## config.mk

```make
export PLATFORM = asap7
export DESIGN_NAME = lcd_bus_monitor
export DESIGN_NICKNAME = d
export VERILOG_FILES = /design/src/rtl/lcd_bus_monitor.sv
export SDC_FILE = /design/constraint.sdc
export NUM_CORES = 1
export LEC_CHECK = 0
export BUFFER_PORTS_ARGS = -buffer_cell BUFx3_ASAP7_75t_R
export CAP_MARGIN = 20
export CORE_ASPECT_RATIO = 1.75
export CORE_MARGIN = 2
export CORE_UTILIZATION = 60
export CORNER = BC
export DETAILED_ROUTE_END_ITERATION = 8
export GPL_ROUTABILITY_DRIVEN = 0
export HOLD_SLACK_MARGIN = 5.0
export PLACE_DENSITY = 0.89
export SYNTH_ARGS = -nofsm -noshare
export SYNTH_HDL_FRONTEND = slang
export SYNTH_SLANG_ARGS = --single-unit
```

## constraint.sdc

```tcl
# times in ps, capacitances in fF
create_clock -name CLK -period 415 [get_ports CLK]
set_input_delay 0 -clock CLK [delete_from_list [all_inputs] [get_ports CLK]]
set_output_delay 0 -clock CLK [all_outputs]
set_load 3 [all_outputs]
```

## src/rtl/lcd_bus_monitor.sv

```systemverilog
// lcd_bus_monitor
//    Passive monitor for an HD44780-style LCD bus driven in 4-bit mode.
//    It follows the 8-bit wake-up sequence (three 0x3 commands and then
//    0x2). Once 4-bit mode is entered, it joins each pair of strobed
//    nibbles into one byte. It also flags sequence errors and timing
//    errors: a gap that is too short, or an E pulse that is too narrow.
//
// Parameters
//    FREQ        system clock frequency in Hz (timing limits scale from T1US)
//    T_EH        minimum LCD_E high width in CLK cycles
//
// Ports
//    CLK         system clock, rising edge
//    RST         synchronous active-high reset
//    LCD_D[4:0]  observed bus: bit4 = RS, bits[3:0] = D7..D4
//    LCD_E       observed enable strobe
//    byte_out    last reassembled byte
//    byte_rs     RS of last reassembled byte
//    byte_valid  one-cycle pulse when byte_out/byte_rs update
//    init_done   level, set once 4-bit mode has been entered
//    seq_err     one-cycle pulse on an illegal nibble or RS mismatch
//    timing_err  one-cycle pulse on a gap or E-width violation
//    err_count   saturating count of seq_err plus timing_err events
module lcd_bus_monitor #(
   parameter int FREQ = 50000000,
   parameter int T_EH = 12
) (
   input  logic       CLK,
   input  logic       RST,
   input  logic [4:0] LCD_D,
   input  logic       LCD_E,
   output logic [7:0] byte_out,
   output logic       byte_rs,
   output logic       byte_valid,
   output logic       init_done,
   output logic       seq_err,
   output logic       timing_err,
   output logic [7:0] err_count
);

   localparam int T1US = FREQ / 1000000;
   localparam logic [20:0] GAP_INIT_A = 21'(4100 * T1US);
   localparam logic [20:0] GAP_CMD    = 21'(100 * T1US);
   localparam logic [20:0] GAP_NIB    = 21'(1 * T1US);
   localparam logic [20:0] GAP_SLOW   = 21'(1520 * T1US);
   localparam logic [20:0] GAP_FAST   = 21'(37 * T1US);

   typedef enum logic [2:0] {
      INIT_A = 3'd0,
      INIT_B = 3'd1,
      INIT_C = 3'd2,
      INIT_D = 3'd3,
      NIB_HI = 3'd4,
      NIB_LO = 3'd5
   } state_t;

   // Clear display (0x01) and return home (0x02/0x03) are the slow commands
   function automatic logic isSlowCmd(input logic rs, input logic [7:0] b);
      return (rs == 1'b0) && ((b == 8'h01) || (b == 8'h02) || (b == 8'h03));
   endfunction

   // Error counter add that sticks at 8'hFF
   function automatic logic [7:0] satAdd(input logic [7:0] cnt, input logic [1:0] inc);
      logic [8:0] sum;
      sum = {1'b0, cnt} + {7'd0, inc};
      return sum[8] ? 8'hFF : sum[7:0];
   endfunction

   logic        eQ_r;
   logic [4:0]  dQ_r;
   logic [15:0] eHigh_r;
   logic [20:0] gap_r;
   state_t      state_r;
   state_t      stateNext_s;
   logic [3:0]  hiNib_r;
   logic        hiRs_r;

   logic        strobe_s;
   logic [16:0] eHighNext_s;
   logic        eShort_s;
   logic        timErr_s;
   logic        seqErr_s;
   logic        byteLoad_s;
   logic        hiLoad_s;
   logic        initSet_s;
   logic [20:0] gapLoad_s;
   logic [7:0]  formed_s;

   // A strobe is the falling edge of E as seen through the input register
   assign strobe_s    = eQ_r & ~LCD_E;
   // The count includes the current (last) high cycle of the pulse
   assign eHighNext_s = {1'b0, eHigh_r} + 17'd1;
   assign eShort_s    = eHighNext_s < 17'(T_EH);
   assign timErr_s    = strobe_s & ((gap_r != 21'd0) | eShort_s);
   assign formed_s    = {hiNib_r, dQ_r[3:0]};

   // Single register stage on the observed bus
   always_ff @(posedge CLK) begin
      if (RST) begin
         eQ_r <= 1'b0;
         dQ_r <= 5'd0;
      end else begin
         eQ_r <= LCD_E;
         dQ_r <= LCD_D;
      end
   end

   // Count E-high cycles; cleared on the first cycle after E drops
   always_ff @(posedge CLK) begin
      if (RST) begin
         eHigh_r <= 16'd0;
      end else if (!eQ_r) begin
         eHigh_r <= 16'd0;
      end else if (eHigh_r != 16'hFFFF) begin
         eHigh_r <= eHigh_r + 16'd1;
      end else begin
         eHigh_r <= eHigh_r;
      end
   end

   // Minimum-gap counter: reloaded on every strobe, then runs down to zero
   always_ff @(posedge CLK) begin
      if (RST) begin
         gap_r <= 21'd0;
      end else if (strobe_s) begin
         gap_r <= gapLoad_s;
      end else if (gap_r != 21'd0) begin
         gap_r <= gap_r - 21'd1;
      end else begin
         gap_r <= gap_r;
      end
   end

   // FSM state register
   always_ff @(posedge CLK) begin
      if (RST) begin
         state_r <= INIT_A;
      end else begin
         state_r <= stateNext_s;
      end
   end

   // FSM next-state logic; any bad init nibble restarts the wake-up sequence
   always_comb begin
      stateNext_s = state_r;
      if (strobe_s) begin
         case (state_r)
            INIT_A:  stateNext_s = (dQ_r == 5'b00011) ? INIT_B : INIT_A;
            INIT_B:  stateNext_s = (dQ_r == 5'b00011) ? INIT_C : INIT_A;
            INIT_C:  stateNext_s = (dQ_r == 5'b00011) ? INIT_D : INIT_A;
            INIT_D:  stateNext_s = (dQ_r == 5'b00010) ? NIB_HI : INIT_A;
            NIB_HI:  stateNext_s = NIB_LO;
            NIB_LO:  stateNext_s = NIB_HI;
            default: stateNext_s = INIT_A;
         endcase
      end else begin
         stateNext_s = state_r;
      end
   end

   // FSM output decode: error/load strobes and the gap to enforce next
   always_comb begin
      seqErr_s   = 1'b0;
      byteLoad_s = 1'b0;
      hiLoad_s   = 1'b0;
      initSet_s  = 1'b0;
      gapLoad_s  = 21'd0;
      if (strobe_s) begin
         case (state_r)
            INIT_A: begin
               gapLoad_s = GAP_INIT_A;
               seqErr_s  = (dQ_r != 5'b00011);
            end
            INIT_B, INIT_C: begin
               gapLoad_s = GAP_CMD;
               seqErr_s  = (dQ_r != 5'b00011);
            end
            INIT_D: begin
               gapLoad_s = GAP_CMD;
               initSet_s = (dQ_r == 5'b00010);
               seqErr_s  = (dQ_r != 5'b00010);
            end
            NIB_HI: begin
               gapLoad_s = GAP_NIB;
               hiLoad_s  = 1'b1;
            end
            NIB_LO: begin
               gapLoad_s = isSlowCmd(dQ_r[4], formed_s) ? GAP_SLOW : GAP_FAST;
               // An RS change mid-byte means the two nibbles do not belong together
               if (dQ_r[4] != hiRs_r) begin
                  seqErr_s = 1'b1;
               end else begin
                  byteLoad_s = 1'b1;
               end
            end
            default: begin
               gapLoad_s = 21'd0;
            end
         endcase
      end else begin
         gapLoad_s = 21'd0;
      end
   end

   // High-nibble holding register; a reset drops any half-received byte
   always_ff @(posedge CLK) begin
      if (RST) begin
         hiNib_r <= 4'd0;
         hiRs_r  <= 1'b0;
      end else if (hiLoad_s) begin
         hiNib_r <= dQ_r[3:0];
         hiRs_r  <= dQ_r[4];
      end else begin
         hiNib_r <= hiNib_r;
         hiRs_r  <= hiRs_r;
      end
   end

   // Registered outputs, one cycle after the strobe cycle
   always_ff @(posedge CLK) begin
      if (RST) begin
         byte_out   <= 8'd0;
         byte_rs    <= 1'b0;
         byte_valid <= 1'b0;
         init_done  <= 1'b0;
         seq_err    <= 1'b0;
         timing_err <= 1'b0;
         err_count  <= 8'd0;
      end else begin
         byte_valid <= byteLoad_s;
         if (byteLoad_s) begin
            byte_out <= formed_s;
            byte_rs  <= dQ_r[4];
         end else begin
            byte_out <= byte_out;
            byte_rs  <= byte_rs;
         end
         init_done  <= init_done | initSet_s;
         seq_err    <= seqErr_s;
         timing_err <= timErr_s;
         err_count  <= satAdd(err_count, {1'b0, seqErr_s} + {1'b0, timErr_s});
      end
   end

endmodule

```

## asap7_excerpts/config.mk

```make
# From asap7/config.mk (excerpt)
# The design's config.mk overrides what is set with ?=.
export DONT_USE_CELLS          = *x1p*_ASAP7* *xp*_ASAP7*
export DONT_USE_CELLS          += SDF* ICG*
export MIN_ROUTING_LAYER       ?= M2
export MIN_CLK_ROUTING_LAYER   ?= M4
export MAX_ROUTING_LAYER       ?= M7
```

## asap7_excerpts/tech.lef

```lef
# From asap7/lef/asap7_tech_1x_201209.lef (excerpt)
LAYER M1
  TYPE ROUTING ;
  DIRECTION VERTICAL ;
  PITCH 0.036 ;
  WIDTH 0.018 ;
END M1
LAYER M2
  TYPE ROUTING ;
  DIRECTION HORIZONTAL ;
  WIDTH 0.018 ;
  PITCH 0.045 0.036 ;
END M2
LAYER M3
  TYPE ROUTING ;
  DIRECTION VERTICAL ;
  PITCH 0.036 ;
  WIDTH 0.018 ;
END M3
LAYER M4
  TYPE ROUTING ;
  DIRECTION HORIZONTAL ;
  PITCH 0.048 ;
  WIDTH 0.024 ;
END M4
LAYER M5
  TYPE ROUTING ;
  DIRECTION VERTICAL ;
  PITCH 0.048 ;
  WIDTH 0.024 ;
END M5
LAYER M6
  TYPE ROUTING ;
  DIRECTION HORIZONTAL ;
  PITCH 0.064 ;
  WIDTH 0.032 ;
END M6
LAYER M7
  TYPE ROUTING ;
  DIRECTION VERTICAL ;
  PITCH 0.064 ;
  WIDTH 0.032 ;
  TYPE ROUTING ;
  DIRECTION VERTICAL ;
END M7
# From asap7/lef/asap7sc7p5t_28_R_1x_220121a.lef (excerpt)
SITE asap7sc7p5t
  CLASS CORE ;
  SIZE 0.054 BY 0.270 ;
END asap7sc7p5t
```

## asap7_excerpts/setRC.tcl

```tcl
# From asap7/setRC.tcl (excerpt)
# Resistance in kohm and capacitance in fF, per um of wire. Final timing uses extracted values instead.
set_layer_rc -layer M2 -resistance 4.62311E-02 -capacitance 1.84542E-01
set_layer_rc -layer M3 -resistance 3.63251E-02 -capacitance 1.53955E-01
set_layer_rc -layer M4 -resistance 2.03083E-02 -capacitance 1.89434E-01
set_layer_rc -layer M5 -resistance 1.93005E-02 -capacitance 1.71593E-01
set_layer_rc -layer M6 -resistance 1.18619E-02 -capacitance 1.76146E-01
set_layer_rc -layer M7 -resistance 1.25311E-02 -capacitance 1.47030E-01
set_wire_rc -signal -resistance 3.23151E-02 -capacitance 1.73323E-01
set_wire_rc -clock -resistance 5.13971E-02 -capacitance 1.44549E-01
```

## asap7_excerpts/cells.lib

```liberty
/* Parts of the Liberty data used for synthesis and timing (excerpt, values as in the source).
   Cells: for some kinds of gate, the type with the most total area after synthesis of run 1. It
   also covers part of the worst setup path after synthesis of run 1. Delay tables are given for
   some arcs of that path, cut to the rows and columns near its slews and loads. Where several
   tables fit an arc's edges, the slowest sets its delay; tables that set no delay on this path are
   left out. Units and nominal conditions, the same in each file, are given once. Everything else is
   left out. */
/* asap7/lib/NLDM/asap7sc7p5t_AO_RVT_FF_nldm_211120.lib.gz */
library (asap7sc7p5t_AO_RVT_FF_nldm_211120) {
  delay_model : table_lookup;
  capacitive_load_unit (1,ff);
  leakage_power_unit : "1pW";
  time_unit : "1ps";
  voltage_unit : "1V";
  nom_temperature : 0;
  nom_voltage : 0.77;
  operating_conditions (PVT_0P77V_0C) {
    process : 1;
    temperature : 0;
    voltage : 0.77;
  }
  lu_table_template (delay_template_7x7_x1) {
    variable_1 : input_net_transition;
    variable_2 : total_output_net_capacitance;
  }
  cell (AOI21x1_ASAP7_75t_R) {
    area : 0.11664;
    leakage_power () {
      value : 80.7926;
    }
    pin (Y) {
      direction : output;
      function : "(!A1 * !B) + (!A2 * !B)";
      timing () {
        related_pin : "A2";
        timing_sense : negative_unate;
        timing_type : combinational;
        cell_rise (delay_template_7x7_x1) {
          index_1 ("20, 40, 80");
          index_2 ("0.36, 0.72");
          values ( \
            "9.39493, 10.5845", \
            "11.7534, 13.1869", \
            "15.2158, 17.0023" \
          );
        }
      }
    }
    pin (A1) {
      direction : input;
      capacitance : 1.23979;
    }
    pin (A2) {
      direction : input;
      capacitance : 1.08977;
    }
    pin (B) {
      direction : input;
      capacitance : 1.24162;
    }
  }
}
/* asap7/lib/NLDM/asap7sc7p5t_INVBUF_RVT_FF_nldm_220122.lib.gz */
library (asap7sc7p5t_INVBUF_RVT_FF_nldm_211120) {
  lu_table_template (delay_template_7x7_x1) {
    variable_1 : input_net_transition;
    variable_2 : total_output_net_capacitance;
  }
  cell (BUFx6f_ASAP7_75t_R) {
    area : 0.1458;
    pin (Y) {
      direction : output;
      function : "A";
      timing () {
        related_pin : "A";
        timing_sense : positive_unate;
        timing_type : combinational;
        cell_fall (delay_template_7x7_x1) {
          index_1 ("10, 20, 40");
          index_2 ("2.88, 5.76");
          values ( \
            "13.3651, 14.9841", \
            "16.4406, 18.0847", \
            "20.8547, 22.59" \
          );
        }
      }
    }
    pin (A) {
      direction : input;
      capacitance : 1.33316;
    }
  }
}
/* asap7/lib/NLDM/asap7sc7p5t_OA_RVT_FF_nldm_211120.lib.gz */
library (asap7sc7p5t_OA_RVT_FF_nldm_211120) {
  cell (OA21x2_ASAP7_75t_R) {
    area : 0.10206;
    leakage_power () {
      value : 118.393;
    }
    pin (Y) {
      direction : output;
      function : "(A1 * B) + (A2 * B)";
    }
    pin (A1) {
      direction : input;
      capacitance : 0.618357;
    }
    pin (A2) {
      direction : input;
      capacitance : 0.64849;
    }
    pin (B) {
      direction : input;
      capacitance : 0.636321;
    }
  }
}
/* asap7/lib/NLDM/asap7sc7p5t_SIMPLE_RVT_FF_nldm_211120.lib.gz */
library (asap7sc7p5t_SIMPLE_RVT_FF_nldm_250407) {
  lu_table_template (delay_template_7x7) {
    variable_1 : input_net_transition;
    variable_2 : total_output_net_capacitance;
  }
  cell (AND2x2_ASAP7_75t_R) {
    area : 0.08748;
    cell_leakage_power : 91.3895;
    leakage_power () {
      value : 91.3895;
    }
    pin (Y) {
      direction : output;
      function : "(A * B)";
    }
    pin (A) {
      direction : input;
      capacitance : 0.565527;
    }
    pin (B) {
      direction : input;
      capacitance : 0.577011;
    }
  }
  cell (AND5x1_ASAP7_75t_R) {
    area : 0.11664;
    pin (Y) {
      direction : output;
      function : "(A * B * C * D * E)";
      timing () {
        related_pin : "E";
        timing_sense : positive_unate;
        timing_type : combinational;
        cell_rise (delay_template_7x7) {
          index_1 ("5, 10");
          index_2 ("5.76, 11.52");
          values ( \
            "43.2578, 59.1709", \
            "43.8972, 59.8088" \
          );
        }
      }
    }
    pin (A) {
      direction : input;
      capacitance : 0.565781;
    }
    pin (B) {
      direction : input;
      capacitance : 0.521039;
    }
    pin (C) {
      direction : input;
      capacitance : 0.519626;
    }
    pin (D) {
      direction : input;
      capacitance : 0.519304;
    }
    pin (E) {
      direction : input;
      capacitance : 0.560405;
    }
  }
  cell (FAx1_ASAP7_75t_R) {
    area : 0.20412;
    pin (CON) {
      direction : output;
      function : "(!A * !B) + (!A * !CI) + (!B * !CI)";
      timing () {
        related_pin : "CI";
        timing_sense : negative_unate;
        timing_type : combinational;
        when : "(A * !B)";
        cell_fall (delay_template_7x7) {
          index_1 ("5, 10");
          index_2 ("1.44, 2.88");
          values ( \
            "14.0294, 19.9788", \
            "15.5025, 21.48" \
          );
        }
      }
    }
    pin (SN) {
      direction : output;
      function : "(A * B * !CI) + (A * !B * CI) + (!A * B * CI) + (!A * !B * !CI)";
    }
    pin (A) {
      direction : input;
      capacitance : 2.04328;
    }
    pin (B) {
      direction : input;
      capacitance : 2.24198;
    }
    pin (CI) {
      direction : input;
      capacitance : 1.65129;
    }
  }
  cell (NAND2x1_ASAP7_75t_R) {
    area : 0.08748;
    cell_leakage_power : 73.0228;
    leakage_power () {
      value : 73.0228;
    }
    pin (Y) {
      direction : output;
      function : "(!A) + (!B)";
    }
    pin (A) {
      direction : input;
      capacitance : 1.07898;
    }
    pin (B) {
      direction : input;
      capacitance : 1.08055;
    }
  }
  cell (NOR3x1_ASAP7_75t_R) {
    area : 0.16038;
    pin (Y) {
      direction : output;
      function : "(!A * !B * !C)";
      timing () {
        related_pin : "B";
        timing_sense : negative_unate;
        timing_type : combinational;
        cell_rise (delay_template_7x7) {
          index_1 ("10, 20, 40");
          index_2 ("2.88, 5.76");
          values ( \
            "15.2188, 22.7375", \
            "17.5859, 25.1534", \
            "21.0276, 29.6446" \
          );
        }
      }
    }
    pin (A) {
      direction : input;
      capacitance : 1.43523;
    }
    pin (B) {
      direction : input;
      capacitance : 1.39649;
    }
    pin (C) {
      direction : input;
      capacitance : 1.3572;
    }
  }
  cell (OR2x2_ASAP7_75t_R) {
    area : 0.08748;
    pin (Y) {
      direction : output;
      function : "(A) + (B)";
      timing () {
        related_pin : "B";
        timing_sense : positive_unate;
        timing_type : combinational;
        cell_rise (delay_template_7x7) {
          index_1 ("5, 10, 20");
          index_2 ("1.44, 2.88");
          values ( \
            "13.5232, 15.8733", \
            "15.043, 17.3886", \
            "17.8193, 20.1622" \
          );
        }
      }
    }
    pin (A) {
      direction : input;
      capacitance : 0.574119;
    }
    pin (B) {
      direction : input;
      capacitance : 0.572042;
    }
  }
}
/* asap7/lib/NLDM/asap7sc7p5t_SEQ_RVT_FF_nldm_220123.lib */
library (asap7sc7p5t_SEQ_RVT_FF_nldm_220123) {
  lu_table_template (delay_template_7x7) {
    variable_1 : input_net_transition;
    variable_2 : total_output_net_capacitance;
  }
  cell (DFFHQNx1_ASAP7_75t_R) {
    area : 0.2916;
    leakage_power () {
      value : 150.698;
    }
    pin (QN) {
      direction : output;
      function : "IQN";
      timing () {
        related_pin : "CLK";
        timing_sense : non_unate;
        timing_type : rising_edge;
        cell_fall (delay_template_7x7) {
          index_1 ("5, 10, 20");
          index_2 ("0.72, 1.44");
          values ( \
            "32.221, 35.789", \
            "33.746, 37.3171", \
            "36.461, 40.0331" \
          );
        }
      }
    }
    pin (CLK) {
      direction : input;
      capacitance : 0.52201;
    }
    pin (D) {
      direction : input;
      capacitance : 0.62135;
    }
    ff (IQN,IQNN) {
      clocked_on : "CLK";
      next_state : "!D";
    }
  }
}
```

Word-level counts from Yosys, hierarchy flattened. Index checks and enable logic that the tools add are counted. Widths: inputs -> output; s select.

Eq/ne operators: 14. Magnitude comparators: 1. Add/sub/neg operators: 5. Multiplexer cells: 20. Reductions and logical operators: 9. Bitwise gates (word level): 7.

Operators with widths (number): $pmux 18 s4 (1); $mux 21 (2); $reduce_bool 21->1 (1); $sub 21x1->21 const B (1); $pmux 3 s6 (1); $add 16x1->17 const B (1); $lt 17x4->1 const B (1); $mux 17 (1); $add 16x1->16 const B (1); $eq 8x2->1 const B (2); $ne 16x16->1 const B (1); $eq 5x2->1 const B (2); $mux 1 (10); $ne 5x2->1 const B (2); $add 8x2->9 (1); $eq 8x1->1 const B (1); $mux 8 (1); $eq 3x2->1 const B (2); $eq 3x3->1 const B (2); $reduce_or 3->1 (2); $mux 2 (2); $eq 3x1->1 const B (1); $logic_not 3->1 (1); $mux 3 (1); 10 further kinds (15).

Input bits: 8. Word-level logic and storage cells: 70. Register bits after elaboration: 72. Output and inout port bits: 21.

Longest topological paths before layout. Gate-level depths: netlist of run 1.

Depth in word-level cells: 7. Gate-level depth with buffers: 13. Gate-level depth less buffers: 11.

Worst setup path after synthesis of run 1. Ideal clock, no wire load.

Path type: register -> register. Start: register eHigh_r[1]. End: register err_count[0]. Buffers on the path: 2. Setup time: 14.0 ps. Path slack: 70.9 ps. Cell stages (with the launch flop): 14. Required time: 401.0 ps. Arrival: 330.2 ps. Period minus slack after synthesis: 344.1 ps. Path through: DFFHQNx1 BUFx6f OR4x2 NOR3x1 AO21x1 AND5x1 OR2x2 FAx1 OR3x1 OR2x2 OR3x1 OR3x1 BUFx2 AOI21x1.

Word-level cells in the longest chain between the ends: 7.

Ends and longest elaborated chain: start: declaration (RTL line 71) `logic [15:0] eHigh_r;`; start signal: assignment (RTL line 115) `eHigh_r <= eHigh_r + 16'd1;`; start signal: assignment (RTL line 117) `eHigh_r <= eHigh_r;`; $add 16x1->17 (RTL line 92) `assign eHighNext_s = {1'b0, eHigh_r} + 17'd1;`; $lt 17x4->1 (RTL line 93) `assign eShort_s = eHighNext_s < 17'(T_EH);`; $or 1x1->1 (RTL line 94) `assign timErr_s = strobe_s & ((gap_r != 21'd0) | eShort_s);`; $and 1x1->1 (RTL line 94); net timErr_s (RTL line 81) `logic timErr_s;`; $add 1x1->2 (RTL line 241) `err_count <= satAdd(err_count, {1'b0, seqErr_s} + {1'b0, timErr_s});`; $add 8x2->9 (RTL line 65) `sum = {1'b0, cnt} + {7'd0, inc};`; $mux 8 (RTL line 66) `return sum[8] ? 8'hFF : sum[7:0];`; end signal: assignment (RTL line 241); end: declaration (RTL line 38) `output logic [7:0] err_count`.

The timed path passes the listed nets, and every way through them passes these cells. A chain may end at the register's enable or synchronous reset.

Worst setup path after layout of run 1.
Start: register eHigh_r[0]. End: register err_count[0].

The elaborated chain is that of the path after synthesis.

The excerpt's cells in the synthesized netlist of run 1.
Instances and area: DFFHQNx1 (number 72, area of all instances 20.995 µm²); OA21x2 (number 29, area of all instances 2.960 µm²); AND2x2 (number 27, area of all instances 2.362 µm²); AOI21x1 (number 20, area of all instances 2.333 µm²); NAND2x1 (number 24, area of all instances 2.100 µm²); OR2x2 (number 8, area of all instances 0.700 µm²); AND5x1 (number 3, area of all instances 0.350 µm²); FAx1 (number 1, area of all instances 0.204 µm²); NOR3x1 (number 1, area of all instances 0.160 µm²); BUFx6f (number 1, area of all instances 0.146 µm²); other types (24) (number 200, area of all instances 19.260 µm²); all cells (number 386, area of all instances 51.569 µm²).

Cell delays on the worst setup path before layout of run 1. Ideal clock, no wire load.

Path type: register -> register. Launch clock arrival: 0.0 ps.

Arc by arc: DFFHQNx1 (timing arc CLK -> QN, edges rise -> fall, input transition 0.0 ps, load 1.33 fF, cell delay 33.7 ps); BUFx6f (timing arc A -> Y, edges fall -> fall, input transition 16.7 ps, load 5.47 fF, cell delay 16.9 ps); OR4x2 (timing arc B -> Y, edges fall -> fall, input transition 8.3 ps, load 5.63 fF, cell delay 38.8 ps); NOR3x1 (timing arc B -> Y, edges fall -> rise, input transition 23.1 ps, load 4.09 fF, cell delay 21.4 ps); AO21x1 (timing arc A1 -> Y, edges rise -> rise, input transition 31.2 ps, load 0.56 fF, cell delay 15.2 ps); AND5x1 (timing arc E -> Y, edges rise -> rise, input transition 7.4 ps, load 1.22 fF, cell delay 31.0 ps); OR2x2 (timing arc B -> Y, edges rise -> rise, input transition 15.2 ps, load 1.65 fF, cell delay 16.8 ps); FAx1 (timing arc CI -> CON, edges rise -> fall, input transition 8.6 ps, load 2.64 fF, cell delay 20.1 ps); OR3x1 (timing arc C -> Y, edges fall -> fall, input transition 36.5 ps, load 2.54 fF, cell delay 30.4 ps); OR2x2 (timing arc B -> Y, edges fall -> fall, input transition 17.8 ps, load 2.64 fF, cell delay 22.1 ps); OR3x1 (timing arc C -> Y, edges fall -> fall, input transition 11.2 ps, load 3.43 fF, cell delay 29.1 ps); OR3x1 (timing arc C -> Y, edges fall -> fall, input transition 21.8 ps, load 0.58 fF, cell delay 22.1 ps); BUFx2 (timing arc A -> Y, edges fall -> fall, input transition 8.1 ps, load 7.29 fF, cell delay 22.3 ps); AOI21x1 (timing arc A2 -> Y, edges fall -> rise, input transition 21.0 ps, load 0.62 fF, cell delay 10.4 ps).

Arrival: 330.2 ps. Required time: 401.0 ps. Path slack: 70.9 ps.

==> impl_metrics.ini, run 1 <==
[setup_path]
start_kind = flop
path_class = flop to flop
critPathArrivalTime_ps = 403
crit-reg2reg-launch = eHigh_r[0]
critPathLaunch = eHigh_r[0]
cp_max_fo = 8
reg2reg_depth = 11
endpoint = err_count[0]
r2r_end = err_count[0]
required_ps = 450
r2r_slack_ps = 47
end_kind = flop

[placed_design]
place_ws_ps = 51.1
hpwlAfterDp_microns = 649
portBuffers = 28

[yosys]
ys.flop_type = DFFHQNx1
netlist_area_sq_um = 51.6
synthTopCellsByCount = DFFHQNx1 (72), INVx1 (41), OA21x2 (29)
yosysWarningCount = 1
synthTopCellsByArea = DFFHQNx1 (41%), OA21x2 (5.7%), OA211x2 (5.7%)
synth_area_leader_cell = DFFHQNx1
avgSynthCellArea_sq_um = 0.134
yosysSeqAreaShare_pct = 40.7
async_reset_ff_share_pct = 0
ys_seq_elements = 72
synth_cells = 386
synth_fp_nets = 395
synth_cell_type_count = 34
synth_top_cell_area_share_pct = 40.7
yosys.cell_count.top_type = DFFHQNx1

[drt]
final_antenna_net_count = 0
via_count = 3451
wl_m3_microns = 508
wl_per_cell_microns = 1.68
vias_per_cell = 6.54
drt_iter0_markers = 70
m2_length_microns = 298
dr_wl_m4_microns = 51
finalWirelength_microns = 885
dr.pass1.iters = 4
route.detailed.drc = 0

[timing]
slew_headroom_pct = 62.7
setup_slack_ps = 46.8
period_needed_ps = 368
slew_violations = 0
setup_tns_ps = 0
setup_violations = 0
fmaxAchievable_ghz = 2.72
rsz0062_at_grt = false
hold_slack_ps = 9.12
worst_slew_pin_slew_ps = 119
period_share_pct = 88.7
fin_skew_ps = 3.25
hold_viol_final = 0

[clock_tree]
clk_pin_slew_ps = 20
cts_root_buf = BUFx4
cts-buffers-inserted = 9
cts_tree = built
clock_path_buffers = 2
cts_resized = 0
htreeDepth = 3
insertion_delay_ps = 47
clock-sinks = 72

[floorplanning]
rows = 44
fp.dieW_microns = 11.0
io_pins = 29
die_area_sq_um = 179
start_util_pct = 62.8
die_height_microns = 16.3
core_sq_um = 82.1

[finish]
utilization_pct = 71.9
antenna_cells = 0
finalNetCount = 444
area_growth_pct = 14.6
drive_gt1_share_pct = 43.0

[grt]
grt_overflow = 0
grt_use_total_pct = 6.19
grt_pass1_wl_mm = 1.49
grt_max_degree = 28
first_global_vias = 3362

[power]
pwr_density_cell_nw_per_um2 = 13800
power_w = 0.000815
leakagePower_nw = 39.5
irDropWorstVdd_v = 0.00292

[min_path]
hold_class = input pin to flop
hold_depth = 6

[run]
max_cap_viol_count = 0

[outcome]
run_status = finished clean
==> where the power goes <==
| part | switching (W) | internal (W) | total, W |
|---|---|---|---|
| clock | 0.000102 | 0.0000974 | 0.000200 |
| combinational | 0.000113 | 0.000157 | 0.000270 |
| sequential | 0.0000338 | 0.000311 | 0.000345 |
==> cells in the final DEF (no fill, tap or decap), types with 2 or more instances in the layout <==
cell type | netlist | layout
DFFHQNx1 | 72 | 72
INVx1 | 41 | 41
OA21x2 | 29 | 29
BUFx2 | 14 | 28
BUFx3 | 2 | 28
AND2x2 | 27 | 27
OA211x2 | 25 | 25
NAND2x1 | 24 | 24
AOI21x1 | 20 | 20
AO21x1 | 19 | 19
AND3x1 | 16 | 16
OR3x1 | 13 | 13
XNOR2x2 | 12 | 12
NOR2x1 | 11 | 11
AND4x1 | 11 | 11
OAI21x1 | 9 | 9
BUFx4 | 0 | 9
XOR2x2 | 8 | 8
OR2x2 | 8 | 8
AO32x1 | 3 | 3
OR4x1 | 3 | 3
AND5x1 | 3 | 3
INVx3 | 0 | 3
AND5x2 | 2 | 2
OR5x1 | 2 | 2
OR4x2 | 2 | 2
==> final cells by class <==
cell class	instances	area (sq um)
repair buffers	56	4.49
well taps	88	2.57
multi-input cells	255	27.3
fillers	427	23.0
clock inverters	5	0.437
clock buffers	11	1.47
inverters	41	1.79
flip-flops and latches	72	21.0
==> critical path: stages (launching register included) <==
cell and delay, ps:
DFFHQNx1 57, OR4x2 47, NOR3x1 23, AO21x1 17, AND5x1 32, OR2x2 17
FAx1 22, OR3x1 31, OR2x2 23, OR3x1 30, OR3x1 42, AOI21x1 14
==> per-stage QoR <==
step / cell area [sq um] / instances
2_1_floorplan: 51.6 / 386
3_3_place_gp: 55.1 / 484
3_5_place_dp: 55.1 / 484
4_1_cts: 59.1 / 528
5_1_grt: 59.1 / 528
6_report: 59.1 / 528
==> routing by layer <==
| metal | GRT usage, % | vias up | share of wire [%] |
|---|---|---|---|
| M1 | - | 1428 | - |
| M2 | 11.0 | 1842 | 34 |
| M3 | 14.8 | 144 | 57 |
| M4 | 1.75 | 37 | 5.8 |
| M5 | 2.01 | 0 | 3.1 |
| M6 | 0 | 0 | 0 |
| M7 | 0 | - | 0 |
==> cells by family (layout without fill, tap and decap cells) <==
family          Yosys count  after routing  synth area share, %
compound gates          109            109                 23.3
xor+xnor                 20             20                 6.22
fa+ha+maj                 1              1                0.396
buf+inv                  59            113                 6.30
flops                    72             72                 40.7
simple gates            125            125                 23.1
==> flip-flops by register name, summed over array words and instances (netlist names), 3 cells and up <==
name	count
gap_r	21
eHigh_r	16
byte_out	8
err_count	8
dQ_r	5
hiNib_r	4
state_r	3
==> worst min-delay path by stage <==
stage | start | end
2_1_floorplan | LCD_D[0] | dQ_r[0]
3_5_place_dp | LCD_D[1] | dQ_r[1]
3_3_place_gp | LCD_D[1] | dQ_r[1]
6_report | LCD_D[2] | dQ_r[2]
5_1_grt | LCD_D[2] | dQ_r[2]
4_1_cts | LCD_D[1] | dQ_r[1]
==> what timing repair did <==
item,4_1_cts,5_1_grt
hold endpoints to repair,17,0
hold buffers,28,0
setup buffers,0,0
(Power assumes the default switching activity.)
==> inputs of run 2 (changes only) <==
--- a/config.mk
+++ b/config.mk
@@ -7,14 +7,13 @@
 export LEC_CHECK = 0
 export BUFFER_PORTS_ARGS = -buffer_cell BUFx3_ASAP7_75t_R
 export CAP_MARGIN = 20
-export CORE_ASPECT_RATIO = 1.75
 export CORE_MARGIN = 2
 export CORE_UTILIZATION = 60
 export CORNER = BC
 export DETAILED_ROUTE_END_ITERATION = 8
 export GPL_ROUTABILITY_DRIVEN = 0
 export HOLD_SLACK_MARGIN = 5.0
-export PLACE_DENSITY = 0.89
+export PLACE_DENSITY_LB_ADDON = 0.3
 export SYNTH_ARGS = -nofsm -noshare
 export SYNTH_HDL_FRONTEND = slang
 export SYNTH_SLANG_ARGS = --single-unit
==> run 2 against run 1 <==
Sequential share of layout area is 0.31 points higher. Highest routed layer unchanged. Clock skew is 2.4 ps higher. Non-clock buffer count is 1 higher. Flip-flop and latch count stayed put. Sequential power hardly changed. Worst hold slack worse by 2.7 ps. Critical path type unchanged.
==> impl_metrics.ini, run 2 (synthesized netlist as in run 1, its figures left out) <==
[clock_tree]
htreeDepth = 3
insertion_delay_ps = 49
clock_path_buffers = 2
cts-buffers-inserted = 9
cts_resized = 0
clock-sinks = 72
cts_tree = built
clk_pin_slew_ps = 32
cts_root_buf = BUFx2

[timing]
hold_viol_final = 0
period_share_pct = 91.4
setup_slack_ps = 35.8
worst_slew_pin_slew_ps = 123
fin_skew_ps = 5.64
period_needed_ps = 379
rsz0062_at_grt = false
setup_violations = 0
slew_violations = 0
setup_tns_ps = 0
slew_headroom_pct = 61.6
fmaxAchievable_ghz = 2.64

[drt]
via_count = 3482
dr_wl_m4_microns = 63
drt_iter0_markers = 110
vias_per_cell = 6.87
dr.pass1.iters = 4
finalWirelength_microns = 870
wl_per_cell_microns = 1.72
final_antenna_net_count = 0
wl_m3_microns = 462
route.detailed.drc = 0
m2_length_microns = 331

[setup_path]
cp_max_fo = 8
worst_path_max_delay_cell = DFFHQNx1
path_cells = OR4x2 -> NOR3x1 -> AO21x1 -> AND5x1 -> OR2x2 -> FAx1 -> OR3x1 -> OR2x2 -> OR3x1 -> OR3x1 -> AOI21x1 -> BUFx2
path_class = flop to flop
start_kind = flop
required_ps = 456
critPathArrivalTime_ps = 420
crit_top_cell = OR3x1
critPathMaxStageDelay_ps = 59
end_kind = flop

[run]
max_cap_viol_count = 0

[floorplanning]
die_area_sq_um = 176
die_height_microns = 13.3
rows = 33
fp.dieW_microns = 13.3
start_util_pct = 63.0
io_pins = 29
core_sq_um = 81.8

[power]
intPower_w = 0.000571
comb_power_share_pct = 32.9
irDropWorstVdd_v = 0.00546
clockPowerShare_pct = 25.1
p_sw_share_pct = 30.4
seqPwrFrac_pct = 42.0
pwr_density_cell_nw_per_um2 = 14000
leakagePower_nw = 39.7
power_switching_w = 0.000249

[finish]
drive_gt1_share_pct = 43.1
multi_input_area_sq_um = 27.3
antenna_cells = 0
largest_registers = gap_r x21, eHigh_r x16
regMostFlops = gap_r
final_cell_mix = DFFHQNx1 (72), INVx1 (41), BUFx2 (39), OA21x2 (29), BUFx3 (28)
final_design_area_no_fill_sq_um = 58.6
fill_cells = 390
seqCellArea_sq_um = 21.0
layout_commonest_cell = DFFHQNx1
stdcell_count = 507
largest_reg_flops = 21
finalNetCount = 445
area_growth_pct = 13.6

[grt]
grt_pass1_wl_mm = 1.46
grt_max_degree = 28
first_global_vias = 3208
grt_use_total_pct = 6.08
grt_overflow = 0

[placed_design]
hpwlAfterDp_microns = 604
dp_cells = 462
portBuffers = 28
dpl_cell_area_sq_um = 54.5
place_ws_ps = 51.6

[min_path]
hold_class = input pin to flop

[outcome]
run_status = finished clean
run 2: cell types whose count changed in the layout (fill, tap and decap cells not counted):
cell / change
BUFx2: +11
BUFx4: -9
BUFx24: +1
BUFx4f: -1
INVx3: -1
run 2: cell type report:
cell class	instances	share of cell area, %
Clock buffer	12	2.74
Tap cell	66	3.29
Sequential cell	72	35.8
Inverter	41	3.06
Clock inverter	4	0.622
Multi-Input combinational cell	255	46.7
Timing Repair Buffer	57	7.79
run 2: path summary, 6_finish.rpt:
check,from,to,slack (ps),cells after the start
setup / recovery,eHigh_r[0],err_count[5],36,12
hold / removal,LCD_D[0],dQ_r[0],6,6
setup reg to reg,eHigh_r[0],err_count[5],36,12
hold reg to reg,init_done,init_done,38,1
run 2: routing by layer:
layer / track usage [%] / share of wire [%]
M6: 0 / 0
M4: 2.41 / 7.2
M5: 1.09 / 1.5
M3: 13.1 / 53
M2: 12.6 / 38
M7: 0 / 0
run 2: worst max-delay path: cells and delay by family (launching register included):
kind,cells,cell delay [ps]
compound gates,2,29
fa+ha+maj,1,21
buf+inv,1,15
flops,1,59
simple gates,8,245
run 2: power by group through the flow:
stage	clock [W]	sequential [W]	combinational [W]
2_1_floorplan	0	0.000351	0.000245
3_3_place_gp	0	0.000354	0.000260
3_5_place_dp	0	0.000355	0.000262
4_1_cts	0.000207	0.000344	0.000270
5_1_grt	0.000216	0.000347	0.000281
6_report	0.000206	0.000344	0.000270
run 2: what timing repair did:
| item | in CTS | in global routing |
|---|---|---|
| endpoints found under the hold margin | 23 | 1 |
| hold buffers | 28 | 1 |
| setup buffers | 0 | 0 |
| setup endpoints to repair | 0 | 0 |
run 2: per-stage QoR:
step                      total power, W  hold WS [ps]  utilization, %
after floorplan                 0.000595          2.15               -
after global placement          0.000614          13.0            66.6
after detailed placement        0.000616          13.1            66.6
after CTS                       0.000821          5.62            71.5
after global routing            0.000843          5.11            71.6
final                           0.000820          6.41            71.6
==> inputs of run 3 (changes only) <==
==> constraint.sdc (replaced) <==
# times in ps, capacitances in fF
create_clock -name CLK -period 375 [get_ports CLK]
set_input_delay 0 -clock CLK [delete_from_list [all_inputs] [get_ports CLK]]
set_output_delay 0 -clock CLK [all_outputs]
set_load 3 [all_outputs]
==> run 3 against run 2 <==
Core utilization increased by 0.16 points. Wire length increased by 2.6%. Die area unchanged. Critical path depth decreased by 1. Critical endpoint is now err_count[0]. Via count increased by 0.52%. Sequential power increased by 10%.
==> impl_metrics.ini, run 3 (synthesized netlist as in run 1, its figures left out) <==
[drt]
dr.pass1.iters = 4
via_count = 3500
wl_per_cell_microns = 1.76
vias_per_cell = 6.89
finalWirelength_microns = 893
drt_iter0_markers = 127
final_antenna_net_count = 0
route.detailed.drc = 0

[floorplanning]
fp.dieW_microns = 13.3
io_pins = 29
start_util_pct = 63.0
rows = 33
core_sq_um = 81.8
die_height_microns = 13.3
die_area_sq_um = 176

[grt]
grt_overflow = 0
grt_max_degree = 28
grt_use_total_pct = 6.17
grt_pass1_wl_mm = 1.48
first_global_vias = 3337

[setup_path]
worst_path_max_delay_cell = DFFHQNx1
cp_max_fo = 6
required_ps = 410
critPathArrivalTime_ps = 394
path_cells = OR4x2 -> NOR3x1 -> AO21x1 -> AND5x1 -> OR2x2 -> FAx1 -> OR3x1 -> OR2x2 -> OR3x1 -> OR3x2 -> AOI21x1
critPathMaxStageDelay_ps = 52
start_kind = flop
end_kind = flop
path_class = flop to flop

[finish]
area_growth_pct = 13.8
finalNetCount = 446
regMostFlops = gap_r
final_cell_mix = DFFHQNx1 (71), INVx1 (41), BUFx2 (38), BUFx3 (30), OA21x2 (29)
final_design_area_no_fill_sq_um = 58.7
largest_registers = gap_r x21, eHigh_r x16
drive_gt1_share_pct = 43.7
antenna_cells = 0
layout_commonest_cell = DFFHQNx1
largest_reg_flops = 21
fill_cells = 390

[power]
leakagePower_nw = 40.0
pwr_density_cell_nw_per_um2 = 15500
irDropWorstVdd_v = 0.00481
power_w = 0.000908

[clock_tree]
insertion_delay_ps = 49
clock-sinks = 72
cts-buffers-inserted = 9
postCtsSetupRepairBufs = 0
cts_tree = built
cts_root_buf = BUFx2
clk_pin_slew_ps = 31
htreeDepth = 3
clock_path_buffers = 2

[timing]
hold_viol_final = 0
fin_skew_ps = 5.00
worst_slew_pin_slew_ps = 124
slew_violations = 0
setup_violations = 0
slew_headroom_pct = 61.1
rsz0062_at_grt = false
period_needed_ps = 359
fmaxAchievable_ghz = 2.79
setup_tns_ps = 0
period_share_pct = 95.7
setup_slack_ps = 16.2

[placed_design]
place_ws_ps = 18.9
hpwlAfterDp_microns = 620
portBuffers = 28
dpl_cell_area_sq_um = 54.7

[outcome]
run_status = finished clean

[run]
max_cap_viol_count = 0

[min_path]
hold_class = input pin to flop
run 3: power by group:
part | total (W) | internal (W) | switching (W)
combinational | 0.000298 | 0.000174 | 0.000124
sequential | 0.000380 | 0.000344 | 0.0000365
clock | 0.000230 | 0.000114 | 0.000116
total | 0.000908 | 0.000632 | 0.000276
run 3: worst max-delay path, delay by kind of cell, from the launching register on:
kind,cells,cell delay [ps]
flip-flops,1,52
AND/OR/NAND/NOR,8,240
AO/OA/AOI/OAI,2,28
adder cells (fa/ha/maj),1,22
run 3: cell type report:
cell class | instances | area (sq um) | area share (%)
clock buffers | 12 | 1.60 | 2.73
inverters | 41 | 1.79 | 3.06
multi-input cells | 255 | 27.3 | 46.6
well taps | 66 | 1.92 | 3.28
flip-flops and latches | 72 | 21.0 | 35.8
clock inverters | 4 | 0.365 | 0.621
repair buffers | 58 | 4.67 | 7.95
run 3: path summary, 6_finish.rpt:
check / from / to / slack [ps] / depth (start not counted)
setup / recovery: eHigh_r[2] / err_count[0] / 16 / 11
hold / removal: LCD_D[1] / dQ_r[1] / 7 / 6
setup reg to reg: eHigh_r[2] / err_count[0] / 16 / 11
hold reg to reg: err_count[7] / err_count[6] / 39 / 1
run 3: timing repair:
item,4_1_cts,5_1_grt
endpoints found under the hold margin,23,0
hold buffers,28,0
resized for setup,0,2
endpoints found under the setup margin,0,3
run 3: through the flow:
step / hold WS, ps / util [%] / std cells
floorplan: 2.15 / - / 386
detailed placement: 13.1 / 66.8 / 464
finish: 7.27 / 71.8 / 508
global route: 5.13 / 71.8 / 508
global placement: 13.0 / 66.8 / 464
CTS: 5.96 / 71.7 / 508
run 3: layer usage:
layer / GRT usage (%) / routed length, microns / vias to the layer above
M1: - / - / 1432
M2: 12.3 / 329 / 1892
M3: 13.9 / 493 / 140
M4: 1.94 / 52 / 36
M5: 1.46 / 17 / 0
M6: 0 / 0 / 0
M7: 0 / 0 / -
